### config.mk
export PLATFORM = ihp-sg13g2
export DESIGN_NAME = cvmcu_cpi_rx_packer
export DESIGN_NICKNAME = d
export VERILOG_FILES = /design/src/rtl/cvmcu_cpi_pkg.sv /design/src/rtl/cvmcu_cpi_fifo.sv /design/src/rtl/cvmcu_cpi_rx_packer.sv
export SDC_FILE = /design/constraint.sdc
export NUM_CORES = 1
export LEC_CHECK = 0
export BUFFER_PORTS_ARGS = -buffer_cell sg13g2_buf_2
export CORE_ASPECT_RATIO = 0.6
export CORE_MARGIN = 25
export CORE_UTILIZATION = 56
export CTS_BUF_LIST = sg13g2_buf_2
export DETAILED_ROUTE_END_ITERATION = 16
export PLACE_DENSITY = 0.79
export SLEW_MARGIN = 20
export SYNTH_ARGS = -nofsm -noshare
export SYNTH_HDL_FRONTEND = slang
export SYNTH_SLANG_ARGS = --single-unit
### constraint.sdc
create_clock -name clk_i -period 1.42 [get_ports clk_i]
set_input_delay 0.355 -clock clk_i [delete_from_list [all_inputs] [get_ports clk_i]]
set_output_delay 0.355 -clock clk_i [all_outputs]
set_load 0.02 [all_outputs]
### src/rtl/cvmcu_cpi_pkg.sv
// Shared types and helpers for the CORE-V-MCU camera parallel interface receiver.
package cvmcu_cpi_pkg;

    localparam int CPI_WORD_WIDTH = 32;

    typedef enum logic [1:0] {
        CPI_IDLE    = 2'd0,
        CPI_CAPTURE = 2'd1,
        CPI_DROP    = 2'd2
    } cpi_state_e;

    typedef enum logic [1:0] {
        CPI_DECIM_NONE  = 2'd0,
        CPI_DECIM_2     = 2'd1,
        CPI_DECIM_4     = 2'd2,
        CPI_DECIM_4_ALT = 2'd3
    } cpi_decim_e;

    // 8-bit pixels pack four to a word, wider pixels two to a word in 16-bit lanes.
    function automatic int cpi_lanes(input int data_width);
        return (data_width == 8) ? 4 : 2;
    endfunction

    function automatic logic [1:0] cpi_decim_mask(input cpi_decim_e decim);
        case (decim)
            CPI_DECIM_NONE: return 2'b00;
            CPI_DECIM_2:    return 2'b01;
            default:        return 2'b11;
        endcase
    endfunction

endpackage

### src/rtl/cvmcu_cpi_fifo.sv
// Synchronous show-ahead FIFO; head entry is visible on pop_data whenever not empty.
module cvmcu_cpi_fifo
#(
    parameter int WIDTH = 33,
    parameter int DEPTH = 8
) (
    input  logic             clk,
    input  logic             rst,
    input  logic             push,
    input  logic [WIDTH-1:0] push_data,
    input  logic             pop,
    output logic [WIDTH-1:0] pop_data,
    output logic             empty,
    output logic             full
);

    localparam int AW = $clog2(DEPTH);

    logic [WIDTH-1:0] mem [DEPTH];
    logic [AW:0]      wr_ptr;
    logic [AW:0]      rd_ptr;
    logic             do_push;
    logic             do_pop;

    // Pointers carry a wrap bit so full and empty are distinguishable.
    assign empty    = (wr_ptr == rd_ptr);
    assign full     = (wr_ptr[AW] != rd_ptr[AW]) && (wr_ptr[AW-1:0] == rd_ptr[AW-1:0]);
    assign do_pop   = pop && !empty;
    assign do_push  = push && (!full || do_pop);
    assign pop_data = mem[rd_ptr[AW-1:0]];

    always_ff @(posedge clk) begin
        if (rst) begin
            wr_ptr <= '0;
            rd_ptr <= '0;
        end else begin
            if (do_push) wr_ptr <= wr_ptr + 1'b1;
            if (do_pop)  rd_ptr <= rd_ptr + 1'b1;
        end
    end

    always_ff @(posedge clk) begin
        if (do_push) mem[wr_ptr[AW-1:0]] <= push_data;
    end

endmodule

### src/rtl/cvmcu_cpi_rx_packer.sv
// Camera parallel interface receiver: registers the camera bus, decimates, packs pixels
// into 32-bit words and buffers them for a valid/ready consumer.
module cvmcu_cpi_rx_packer
    import cvmcu_cpi_pkg::*;
#(
    parameter int DATA_WIDTH = 8,
    parameter int FIFO_DEPTH = 8
) (
    input  logic                  clk_i,
    input  logic                  rst_i,
    input  logic                  en_i,
    input  logic [1:0]            decim_i,
    input  logic                  clr_i,
    input  logic [DATA_WIDTH-1:0] cam_data_i,
    input  logic                  cam_hsync_i,
    input  logic                  cam_vsync_i,
    output logic [31:0]           out_data_o,
    output logic                  out_sof_o,
    output logic                  out_valid_o,
    input  logic                  out_ready_i,
    output logic                  frame_done_o,
    output logic [15:0]           lines_o,
    output logic                  overflow_o
);

    localparam int         LANES     = cpi_lanes(DATA_WIDTH);
    localparam int         LANE_W    = CPI_WORD_WIDTH / LANES;
    localparam logic [1:0] LAST_LANE = 2'(LANES - 1);

    logic [DATA_WIDTH-1:0] data_q;
    logic                  hsync_q, vsync_q, hsync_prev, vsync_prev;
    logic                  vsync_rise, vsync_fall, hsync_fall;

    cpi_state_e            state_q, state_d;
    logic                  capturing, frame_start, frame_end;

    cpi_decim_e            decim_q;
    logic [1:0]            mask;
    logic [1:0]            pix_idx, line_idx, lane;
    logic [15:0]           line_cnt, line_cnt_nxt, end_lines;
    logic [31:0]           pack_word, packed_word;
    logic                  sof_armed, pix_valid, keep;

    logic                  push_valid, push_sof, end_pending;
    logic [31:0]           push_data;
    logic                  push_req, ovf, fifo_full, fifo_empty;
    logic [32:0]           fifo_rdata;

    // vsync history resets high so a frame already running at reset release is not seen as a start.
    always_ff @(posedge clk_i) begin
        if (rst_i) begin
            data_q     <= '0;
            hsync_q    <= 1'b0;
            vsync_q    <= 1'b1;
            hsync_prev <= 1'b0;
            vsync_prev <= 1'b1;
        end else begin
            data_q     <= cam_data_i;
            hsync_q    <= cam_hsync_i;
            vsync_q    <= cam_vsync_i;
            hsync_prev <= hsync_q;
            vsync_prev <= vsync_q;
        end
    end

    assign vsync_rise = vsync_q && !vsync_prev;
    assign vsync_fall = !vsync_q && vsync_prev;
    assign hsync_fall = !hsync_q && hsync_prev;

    always_ff @(posedge clk_i) begin
        if (rst_i) state_q <= CPI_IDLE;
        else       state_q <= state_d;
    end

    always_comb begin
        state_d = state_q;
        case (state_q)
            CPI_IDLE:    if (vsync_rise && en_i) state_d = CPI_CAPTURE;
            CPI_CAPTURE: if (vsync_fall)         state_d = CPI_IDLE;
                         else if (ovf)           state_d = CPI_DROP;
            CPI_DROP:    if (vsync_fall)         state_d = CPI_IDLE;
            default:                             state_d = CPI_IDLE;
        endcase
    end

    // A frame whose last push overflowed in the same cycle as vsync falls is treated as dropped.
    always_comb begin
        capturing   = (state_q == CPI_CAPTURE);
        frame_start = (state_q == CPI_IDLE) && vsync_rise && en_i;
        frame_end   = capturing && vsync_fall && !ovf;
    end

    assign mask      = cpi_decim_mask(decim_q);
    assign pix_valid = capturing && vsync_q && hsync_q;
    assign keep      = pix_valid && ((pix_idx & mask) == 2'b00) && ((line_idx & mask) == 2'b00);

    always_comb begin
        packed_word = pack_word;
        packed_word[int'(lane) * LANE_W +: DATA_WIDTH] = data_q;
    end

    always_comb begin
        line_cnt_nxt = line_cnt;
        if (capturing && hsync_fall && line_cnt != 16'hFFFF) line_cnt_nxt = line_cnt + 16'd1;
    end

    always_ff @(posedge clk_i) begin
        if (rst_i) begin
            decim_q     <= CPI_DECIM_NONE;
            pix_idx     <= '0;
            line_idx    <= '0;
            line_cnt    <= '0;
            lane        <= '0;
            pack_word   <= '0;
            sof_armed   <= 1'b0;
            push_valid  <= 1'b0;
            push_data   <= '0;
            push_sof    <= 1'b0;
            end_pending <= 1'b0;
            end_lines   <= '0;
        end else begin
            push_valid  <= 1'b0;
            end_pending <= 1'b0;
            if (frame_start) begin
                decim_q   <= cpi_decim_e'(decim_i);
                pix_idx   <= '0;
                line_idx  <= '0;
                line_cnt  <= '0;
                lane      <= '0;
                pack_word <= '0;
                sof_armed <= 1'b1;
            end else if (capturing) begin
                line_cnt <= line_cnt_nxt;
                if (hsync_fall) begin
                    pix_idx  <= '0;
                    line_idx <= line_idx + 2'd1;
                end else if (pix_valid) begin
                    pix_idx  <= pix_idx + 2'd1;
                end
                if (keep) begin
                    if (lane == LAST_LANE) begin
                        push_valid <= 1'b1;
                        push_data  <= packed_word;
                        push_sof   <= sof_armed;
                        sof_armed  <= 1'b0;
                        lane       <= '0;
                        pack_word  <= '0;
                    end else begin
                        lane       <= lane + 2'd1;
                        pack_word  <= packed_word;
                    end
                end else if (frame_end) begin
                    push_valid  <= (lane != 2'd0);
                    push_data   <= pack_word;
                    push_sof    <= sof_armed;
                    end_pending <= 1'b1;
                    end_lines   <= line_cnt_nxt;
                    lane        <= '0;
                    pack_word   <= '0;
                    if (lane != 2'd0) sof_armed <= 1'b0;
                end
            end
        end
    end

    // A full FIFO that is popping this cycle still accepts the push.
    assign push_req = push_valid && (state_q != CPI_DROP);
    assign ovf      = push_req && fifo_full && !out_ready_i;

    always_ff @(posedge clk_i) begin
        if (rst_i) begin
            frame_done_o <= 1'b0;
            lines_o      <= '0;
            overflow_o   <= 1'b0;
        end else begin
            frame_done_o <= end_pending && !ovf;
            if (end_pending && !ovf) lines_o <= end_lines;
            if (ovf)        overflow_o <= 1'b1;
            else if (clr_i) overflow_o <= 1'b0;
        end
    end

    cvmcu_cpi_fifo #(
        .WIDTH (CPI_WORD_WIDTH + 1),
        .DEPTH (FIFO_DEPTH)
    ) u_fifo (
        .clk       (clk_i),
        .rst       (rst_i),
        .push      (push_req && !ovf),
        .push_data ({push_sof, push_data}),
        .pop       (out_ready_i),
        .pop_data  (fifo_rdata),
        .empty     (fifo_empty),
        .full      (fifo_full)
    );

    assign out_valid_o = !fifo_empty;
    assign out_data_o  = fifo_empty ? 32'd0 : fifo_rdata[31:0];
    assign out_sof_o   = !fifo_empty && fifo_rdata[32];

endmodule

==> metrics, run 1 <==
PD cells=~460 mW/mm2; drt first pass iters=4; site row count=51; worst hold start=en_i; Peak VDD IR=7.88 mV; first-pass GRT wire length=101000 um; GRT Metal3 Usage=~16%; vias in the first global route=14400; Die X-Extent=around 380 um; mux share of post-synthesis cell area=20.5%; area occupied by registers=around 0.020 mm2; Core Util, Final=a little under three quarters; hold path cells=6; Top Usage Layer GRT=Metal2; Netlist Area Pre-Place=between 0.03 and 0.04 mm2; Max Cap Viol=0; setup_tns=-17250 ps; Layout Nets=2300; Layout fillers=2549; htree depth=4; simple-gate share of the synthesized area=between 10% and 20%; XOR/XNOR share of the synthesized area=0.774%; core box area=roughly 0.063 mm2; top-area cell type share of the netlist area=about 57%; fin area=approximately 0.045 mm2; status=finished with violations; CTS tree=built; CTS Buf Count=around 110; per-cell routed wire length=approximately 29 um; family with the most delay on the worst path=buffers and inverters; clk sink count=slightly above 400; Placed Cells=approximately 2100; clk_skew=about 45 ps; Netlist cell types=34; Syn-to-layout area delta=24.9%; compound-gate portion of the synthesized area=4.75%; WP data arrival=between 1500 and 2000 ps; antenna violations before repair=0; final instance count without filler cells=2331; Root Buffer=buf_2; CP Buf/Inv Count=4; tapcell count=0; fin crit share=136%; Placer Congestion=around 0.5; CP max-delay cell=dfrbpq_2; HP Class=input pin to flip-flop; Vias=roughly 13000; # IOs=69; die area=between 0.09 and 0.1 mm2; Vert. Die Dim=roughly 250 um; Worst-Skew Late Latency=about 580 ps; Metal2 global-route usage=around a fifth; failing checks=max-fanout violations, negative setup slack; diode count=0; via density per instance=about 5.7; kind of end point of the critical path=output port; combinational family with the most area after synthesis=multiplexers; cell taking the most area after synthesis=dfrbpq_1; DR DRC count=0; final hold violation count=0; Worst R2R Setup Slack=-90 ps; CP max FO=8; clock-pin slew of the registers on the worst-case setup and hold paths=60 ps; hpwl dp=just under 50000 um; Metal4 usage=less than 1%; Post-Route WL=about 67000 um; I/O Buffers=between 60 and 70; Final Max Slew Viols=0; Yosys Warn Count=1; DRT antenna net count=0; Area contributors post-synth=dfrbpq_1 57%, mux2_1 13%, mux4_1 7.1%; final setup fails=86; r2r endpoint=push_data[10]$_SDFFE_PP0P_; cell mode on critical path=buf_16; share of layout cells above drive strength 1=20.2%; synthesized instance count=about 1600; leakage=between 1 and 1.5 uW; worst path required time=1070 ps; Reg-to-Reg Start=state_q[1]$_SDFFE_PP0P_; Yosys reg bits=~420; sequential fraction of the synthesis area=between 50% and 60%; maximum root-to-sink buffer count=3; CP Launch Type=flip-flop; largest net degree at the start of global routing=17; Worst slew margin=88.3%; R2R depth=9; max-fanout violation count=1; hold endpoint=state_q[0]$_SDFFE_PP0P_; Slew @ Worst Pin=293 ps; crit path cell chain=buf_8 > buf_16 > buf_16 > mux4_1 > a21oi_2 > nor2_1 > buf_2; Starting Density=56.9%; syn_area_per_cell=between 20 and 25 um2; Tot GR Track Use=a little under a tenth; placed cell areas=about 0.041 mm2; starting DRC count in detailed routing=a little under 800; Crit Path Class=flip-flop to output port; RSZ-0062 raised after global routing=yes; grt ovf=0; Max Clock Freq=between 500 and 600 MHz; worst slack, placed=-150 ps; crit-path max cell delay=~270 ps; Tmin final=between 1500 and 2000 ps; Setup WS post-layout=-505 ps; multi-input logic area=around 0.013 mm2
layout make-up:
type,instances,share of cell area [%]
Multi-Input combinational cell,909,30.0
Timing Repair Buffer,394,14.2
Sequential cell,415,45.7
Inverter,42,0.514
Clock inverter,43,0.559
Tie cell,415,6.77
Clock buffer,113,2.30
sequential cells by signal, summed over array words and instances, names as in the netlist, 2 cells and up, named ones only:
signal,flops
pack_word,32
decim_q,2
data_q,8
lines_o,16
state_q,2
lane,2
line_idx,2
pix_idx,2
u_fifo.wr_ptr,4
push_data,32
u_fifo.rd_ptr,4
end_lines,16
line_cnt,16
u_fifo.mem,264
routing by layer:
| layer | wire length, um | vias to the layer above |
|---|---|---|
| Metal5 | 102 | - |
| Metal4 | 1860 | 17 |
| Metal3 | 31300 | 292 |
| Metal2 | 33700 | 6089 |
| Metal1 | - | 6985 |
cell usage after synthesis (all sizes together):
master  instances
nor2b          49
mux4           66
nand2b          9
a22oi           2
a221oi         25
o21ai          53
a21o            9
and4            7
and2           16
buf           194
xor2           12
tiehi           1
nand3          52
or4             1
a21oi          78
nand4          16
nand2          54
nand3b          5
dfrbpq        415
nor3           77
mux2          264
and3           10
nor2           62
inv            42
or2             5
nor4           30
xnor2           7
cells in the final DEF (no fill, tap or decap), drive strengths merged:
| cell | instances |
|---|---|
| buf | 493 |
| tiehi | 415 |
| dfrbpq | 415 |
| mux2 | 264 |
| inv | 85 |
| a21oi | 78 |
| nor3 | 77 |
| mux4 | 66 |
| nor2 | 62 |
| nand2 | 54 |
| o21ai | 53 |
| nand3 | 52 |
| nor2b | 49 |
| nor4 | 30 |
| a221oi | 25 |
| nand4 | 16 |
| and2 | 16 |
| dlygate4sd3 | 14 |
| xor2 | 12 |
| and3 | 10 |
| nand2b | 9 |
| a21o | 9 |
| xnor2 | 7 |
| and4 | 7 |
| or2 | 5 |
| nand3b | 5 |
| a22oi | 2 |
| or4 | 1 |
cell families after synthesis:
family	after synthesis
xor gates and xnor gates	19
buffers and inverters	236
other	1
and+or+nand+nor	393
muxes	330
AOI/OAI and AO/OA	167
DFF	415
tightest hold or removal path, cell delays in order:
cell	delay [ps]
buf_2	60
nand2b_1	50
nor4_2	50
buf_1	80
a21oi_1	50
nor2_1	30
stage by stage:
step | power, uW | hold slack (ps)
CTS | 20600 | 110
detailed placement | 16300 | 267
floorplan | 16200 | 255
global placement | 16300 | 265
global route | 21100 | 53.6
finish | 20600 | 143
worst max path at each step:
stage | to | cells after the start
global route | out_data_o[4] | 7
global placement | push_data[15]$_SDFFE_PP0P_ | 9
floorplan | out_data_o[14] | 6
CTS | out_data_o[6] | 7
finish | out_data_o[22] | 7
detailed placement | u_fifo.mem[1][28]$_DFFE_PP_ | 8
power breakdown:
| group | internal, uW | switching, uW |
|---|---|---|
| sequential | 15700 | 24.3 |
| combinational | 88.1 | 256 |
| clock | 1660 | 2890 |
| total | 17500 | 3170 |
what timing repair did:
item	CTS	global route
hold buffers	14	0
gates resized for setup	89	152
setup buffers	9	42
hold endpoints to repair	14	0
pin swaps	15	55
setup endpoints to repair	190	293
Power figures use the tool's default switching activity.
==> run 2: changes to the inputs <==
--- a/config.mk
+++ b/config.mk
@@ -7,7 +7,6 @@
 export LEC_CHECK = 0
 export BUFFER_PORTS_ARGS = -buffer_cell sg13g2_buf_2
 export CORE_ASPECT_RATIO = 0.6
-export CORE_MARGIN = 25
 export CORE_UTILIZATION = 56
 export CTS_BUF_LIST = sg13g2_buf_2
 export DETAILED_ROUTE_END_ITERATION = 16
==> run 2 against run 1 <==
Net effect:
- the run still ends with max-fanout violations, negative setup slack unresolved
- sequential cell count did not move
- via count grew 1.9%
- critical path type unchanged
- combinational power up 4%
- register-to-register slack worse by 20 ps
- sequential power is essentially flat
- core utilization grew 0.96 points
- sequential share of layout area shrank 0.58 points
==> metrics, run 2 (synthesis results as in run 1) <==
DRT antenna net count=0; Placer Congestion=0.502; fin crit share=135%; Layout Nets=~2300; Worst-Skew Late Latency=roughly 580 ps; maximum root-to-sink buffer count=3; core box area=0.0626 mm2; I/O Buffers=68; Crit Path Class=flip-flop to output port; die area=approximately 0.083 mm2; tapcell count=0; Layout fillers=around 2400; Tmin final=~1900 ps; antenna violations before repair=0; Die X-Extent=roughly 360 um; DR DRC count=0; first-pass GRT wire length=between 90000 and 100000 um; Final Max Slew Viols=0; crit-path max cell delay=~240 ps; commonest non-fill, non-tap cell in the layout=tiehi; Syn-to-layout area delta=26.6%; hold_ws=161 ps; worst path required time=~1100 ps; PD cells=roughly 460 mW/mm2; r2r endpoint=u_fifo.mem[0][27]$_DFFE_PP_; Peak VDD IR=about 5.4 mV; clk sink count=between 400 and 500; Worst path depth=7; grt ovf=0; cell mode on critical path=buf_16; CP max-delay cell=mux4_1; max reg flops=264; Setup WS post-layout=-500 ps; Vert. Die Dim=approximately 230 um; largest net degree at the start of global routing=17; R2R depth=10; htree depth=4; CTS tree=built; hold endpoint=state_q[0]$_SDFFE_PP0P_; HP Class=input pin to flip-flop; WP data arrival=between 1500 and 2000 ps; starting DRC count in detailed routing=slightly above 900; Max Cap Viol=0; CP Launch Type=flip-flop; most frequent cells in the layout=415 x tiehi, 403 x dfrbpq_1, 264 x mux2_1; hold path cells=6; Worst slew margin=just under 90%; vias in the first global route=14300; Metal4 Wirelength=~1700 um; share of layout cells above drive strength 1=a little under a quarter; drt first pass iters=4; CTS Buf Count=between 100 and 150; family with the most delay on the worst path=buffers and inverters; Worst R2R Setup Slack=-110 ps; # IOs=about 70; Root Buffer=buf_2; Slew @ Worst Pin=304 ps; crit path cell chain=buf_16 > buf_16 > mux4_1 > nor2b_2 > a21oi_2 > nor2_2 > buf_8; per-cell routed wire length=~29 um; leakage=approximately 1.5 uW; Reg-to-Reg Start=u_fifo.wr_ptr[3]$_SDFFE_PP0P_; failing checks=max-fanout violations, negative setup slack; CP max FO=6; Starting Density=between 50 and 60%; hpwl dp=around 48000 um; WL Metal3=about 32000 um; status=finished with violations; Vias=13600; final setup fails=251; clock-pin slew of the registers on the worst-case setup and hold paths=approximately 50 ps; Tot GR Track Use=roughly a tenth; worst hold start=en_i; clk_skew=41.1 ps; CP Buf/Inv Count=3; site row count=51; RSZ-0062 raised after global routing=yes; kind of end point of the critical path=output port; diode count=0; WL Metal2=between 30000 and 40000 um; via density per instance=just under 6; Max Clock Freq=roughly 520 MHz; max-fanout violation count=1; final hold violation count=0; setup_tns=-23950 ps; Post-Route WL=roughly 70000 um
==> run 2: cell count changes in the layout (fill, tap and decap cells not counted), moves of 5 or more <==
cell and change:
nor3_1 -30, nor3_2 +30, nand2_1 -14, nand2_2 +14, buf_1 +13, buf_4 -11
buf_2 +10, a21oi_1 -8, a21oi_2 +8, dfrbpq_1 -7, dfrbpq_2 +7, nor4_1 -5
nor4_2 +5
==> run 2: layout make-up <==
type	count	area (um2)	area share (%)
clock buffer	113	1030	2.27
clock inverter	38	214	0.475
inverter	42	241	0.535
multi-input combinational	909	13700	30.3
sequential	415	20400	45.1
tie	415	3010	6.68
timing repair buffer	413	6570	14.6
==> run 2: how the worst max path moves through the flow <==
stage | startpoint | endpoint | slack [ps]
2_1_floorplan | flip-flop | out_data_o[14] | -20
3_3_place_gp | out_ready_i | push_data[30]$_SDFFE_PP0P_ | -70
4_1_cts | flip-flop | out_data_o[9] | -530
6_report | flip-flop | out_data_o[9] | -500
3_5_place_dp | out_ready_i | u_fifo.mem[2][10]$_DFFE_PP_ | -150
5_1_grt | flip-flop | out_data_o[9] | -720
==> run 2: routing by layer <==
layer,vias up,part of all wire (%),GRT usage [%]
Metal1,7020,-,-
Metal2,6311,51,23.1
Metal3,308,46,17.8
Metal4,0,2.4,0.105
Metal5,-,0,0
==> run 2: report_power, final <==
part,total [uW],internal (uW),switching [uW]
logic,357,95.6,261
registers,15700,15700,26.5
clock network,4520,1640,2880
total,20600,17400,3170
==> run 2: repair_timing <==
action	4_1_cts	5_1_grt
pin swaps	13	111
endpoints found under the hold margin	13	0
setup buffers	19	50
endpoints found under the setup margin	234	395
hold buffers	14	0
gates resized for setup	109	231
==> run 2: through the flow <==
| step | utilization, % | instances | power, uW | cell area, um2 | worst slack (ps) |
|---|---|---|---|---|---|
| 5_1_grt | 72.0 | 2345 | 21100 | 45100 | -721 |
| 6_report | 72.0 | 2345 | 20600 | 45100 | -500 |
| 4_1_cts | 68.3 | 2300 | 20500 | 42800 | -529 |
| 2_1_floorplan | - | 1975 | 16200 | 38600 | -20.7 |
| 3_5_place_dp | 64.5 | 2116 | 16300 | 40400 | -149 |
| 3_3_place_gp | 64.5 | 2116 | 16300 | 40400 | -68.8 |
==> run 2: worst register-to-register path, stage delays in order, from the launching register on <==
cell	delay [ps]
dfrbpq_2	210
xnor2_1	120
buf_1	100
nor4_2	180
buf_2	140
a21oi_2	110
buf_1	90
nand4_1	60
buf_8	150
buf_16	100
mux2_1	160
==> run 3: changes to the inputs <==
--- a/config.mk
+++ b/config.mk
@@ -6,11 +6,13 @@
 export NUM_CORES = 1
 export LEC_CHECK = 0
 export BUFFER_PORTS_ARGS = -buffer_cell sg13g2_buf_2
+export CELL_PAD_IN_SITES_DETAIL_PLACEMENT = 0
+export CELL_PAD_IN_SITES_GLOBAL_PLACEMENT = 1
 export CORE_ASPECT_RATIO = 0.6
-export CORE_UTILIZATION = 56
+export CORE_UTILIZATION = 48
 export CTS_BUF_LIST = sg13g2_buf_2
 export DETAILED_ROUTE_END_ITERATION = 16
-export PLACE_DENSITY = 0.79
+export PLACE_DENSITY_LB_ADDON = 0.1
 export SLEW_MARGIN = 20
 export SYNTH_ARGS = -nofsm -noshare
 export SYNTH_HDL_FRONTEND = slang
==> run 3 against run 2 <==
Net effect:
- the flow still finishes with violations (max-fanout violations, negative setup slack)
- core utilization is 10 points lower
- count of clock-buffer cells in the layout stayed put
- die area is 15% higher
- sequential cell count stayed put
- sequential power hardly changed
- highest routed layer is now Metal5
==> metrics, run 3 (synthesis results as in run 1) <==
status=finished with violations; failing checks=max-fanout violations, negative setup slack; Vert. Die Dim=246 um; crit-path max cell delay=approximately 280 ps; Tmin final=slightly below 2000 ps; Int Power=17500 uW; Worst Setup EP=out_data_o[31]; vias in the first global route=approximately 14000; Post-Route WL=approximately 67000 um; CP max-delay cell=dfrbpq_2; kind of end point of the critical path=output port; maximum root-to-sink buffer count=3; Layout Nets=roughly 2300; grt ovf=0; Peak VDD IR=~12 mV; CTS tree=built; I/O Buffers=slightly below 70; placed cell areas=0.0405 mm2; Worst-Skew Late Latency=around 580 ps; Flop pwr share=76.2%; Reg-to-Reg Start=u_fifo.wr_ptr[3]$_SDFFE_PP0P_; DR DRC count=0; final hold violation count=0; fin crit share=139%; Slew @ Worst Pin=290 ps; Worst slew margin=88.4%; family with the most delay on the worst path=flip-flops; share of layout cells above drive strength 1=between 20% and 30%; Worst path depth=7; HP Class=input pin to flip-flop; most frequent cells in the layout=415 x tiehi, 399 x dfrbpq_1, 264 x mux2_1; antenna violations before repair=1; # IOs=69; Tot GR Track Use=under 10%; hpwl dp=between 40000 and 50000 um; CTS Buf Count=107; WP data arrival=1620 ps; site row count=between 50 and 60; clock-pin slew of the registers on the worst-case setup and hold paths=70 ps; Setup WS post-layout=-551 ps; Net Sw Power=around 3200 uW; Syn-to-layout area delta=26.6%; final instance count without filler cells=between 2000 and 2500; htree depth=4; first-pass GRT wire length=around 100000 um; max reg flops=approximately 260; final setup fails=between 200 and 250; RSZ-0062 raised after global routing=yes; commonest non-fill, non-tap cell in the layout=tiehi; per-cell routed wire length=around 28 um; leakage=between 2 and 2.5 uW; DRT antenna net count=0; Starting Density=between 40% and 50%; Die X-Extent=slightly below 400 um; Max Cap Viol=0; CP Buf/Inv Count=3; max-fanout violation count=1; Combinational Power Share=under 10%; Final Max Slew Viols=0; Vias=about 13000; R2R depth=11; starting DRC count in detailed routing=459; fin area=0.0451 mm2; largest net degree at the start of global routing=17; drt first pass iters=5; Crit Path Class=flip-flop to output port; worst path required time=1070 ps; worst slack, placed=-194 ps; clock share of power=22.1%; die area=about 0.095 mm2; Placer Congestion=between 0.4 and 0.5; via density per instance=5.54; CP max FO=8; diode count=0; r2r endpoint=u_fifo.mem[3][16]$_DFFE_PP_; Placed Cells=2107; CP Launch Type=flip-flop; tapcell count=0; crit path cell chain=buf_16 > buf_8 > mux4_1 > nor2b_1 > a21oi_2 > nor2_2 > buf_8; core box area=about 0.073 mm2; clk sink count=approximately 420; Worst R2R Setup Slack=-100 ps; clk_skew=between 40 and 50 ps; Switching Share=15.5%; cell mode on critical path=buf_8; Root Buffer=buf_2; hold path cells=3; Max Clock Freq=507 MHz; PD cells=between 400 and 500 mW/mm2
[run 3: cell count changes in the layout (fill, tap and decap cells not counted), sizes merged]
cell | previous run | this run
dlygate4sd3 | 14 | 13
buf | 512 | 521
inv | 80 | 87
[run 3: final cells by class]
| type | instances | area (um2) |
|---|---|---|
| fill | 3593 | 27900 |
| clock inverter | 45 | 249 |
| timing repair buffer | 421 | 6720 |
| clock buffer | 113 | 1030 |
| multi-input combinational | 909 | 13500 |
| tie | 415 | 3010 |
| sequential | 415 | 20400 |
| inverter | 42 | 241 |
[run 3: worst min-delay path, cell delays in order]
cell and delay [ps]:
buf_2 100, inv_1 90, nand2_1 60
[run 3: power groups by stage]
| stage | clock network (uW) | logic (uW) | registers, uW |
|---|---|---|---|
| 2_1_floorplan | 0 | 230 | 16000 |
| 3_3_place_gp | 0 | 296 | 16000 |
| 3_5_place_dp | 0 | 298 | 16000 |
| 4_1_cts | 4600 | 320 | 15700 |
| 5_1_grt | 5130 | 401 | 15700 |
| 6_report | 4570 | 352 | 15700 |
[run 3: worst min-delay path by stage]
stage                               start                    endpoint
6_report                            rst_i       vsync_prev$_SDFF_PP1_
5_1_grt                             rst_i       vsync_prev$_SDFF_PP1_
4_1_cts                             clr_i     overflow_o$_SDFFE_PP0P_
3_5_place_dp   pack_word[30]$_SDFFE_PP0P_  pack_word[30]$_SDFFE_PP0P_
3_3_place_gp   pack_word[26]$_SDFFE_PP0P_  pack_word[26]$_SDFFE_PP0P_
2_1_floorplan  pack_word[24]$_SDFFE_PP0P_  pack_word[24]$_SDFFE_PP0P_
[run 3: what timing repair did]
item                       in CTS  in global routing
setup endpoints to repair      83                315
hold buffers                   12                  1
hold endpoints to repair       12                  1
pin swaps                      12                 81
gates resized for setup        84                205
setup buffers                   9                 77
[run 3: routing by layer]
metal / global-route usage (%) / vias to the layer above / routed length (um)
Metal5: 0 / - / 26
Metal4: 0 / 4 / 564
Metal3: 17.5 / 79 / 34700
Metal2: 18.3 / 5948 / 31800
Metal1: - / 7035 / -
[run 3: per-stage QoR]
stage	hold slack, ps	TNS, ps	util, %	power (uW)
2_1_floorplan	255	-620	-	16200
3_3_place_gp	265	-11300	55.5	16300
3_5_place_dp	267	-19820	55.5	16300
4_1_cts	16.9	-19220	58.4	20600
5_1_grt	4.32	-49570	61.8	21200
6_report	85.9	-24030	61.8	20700
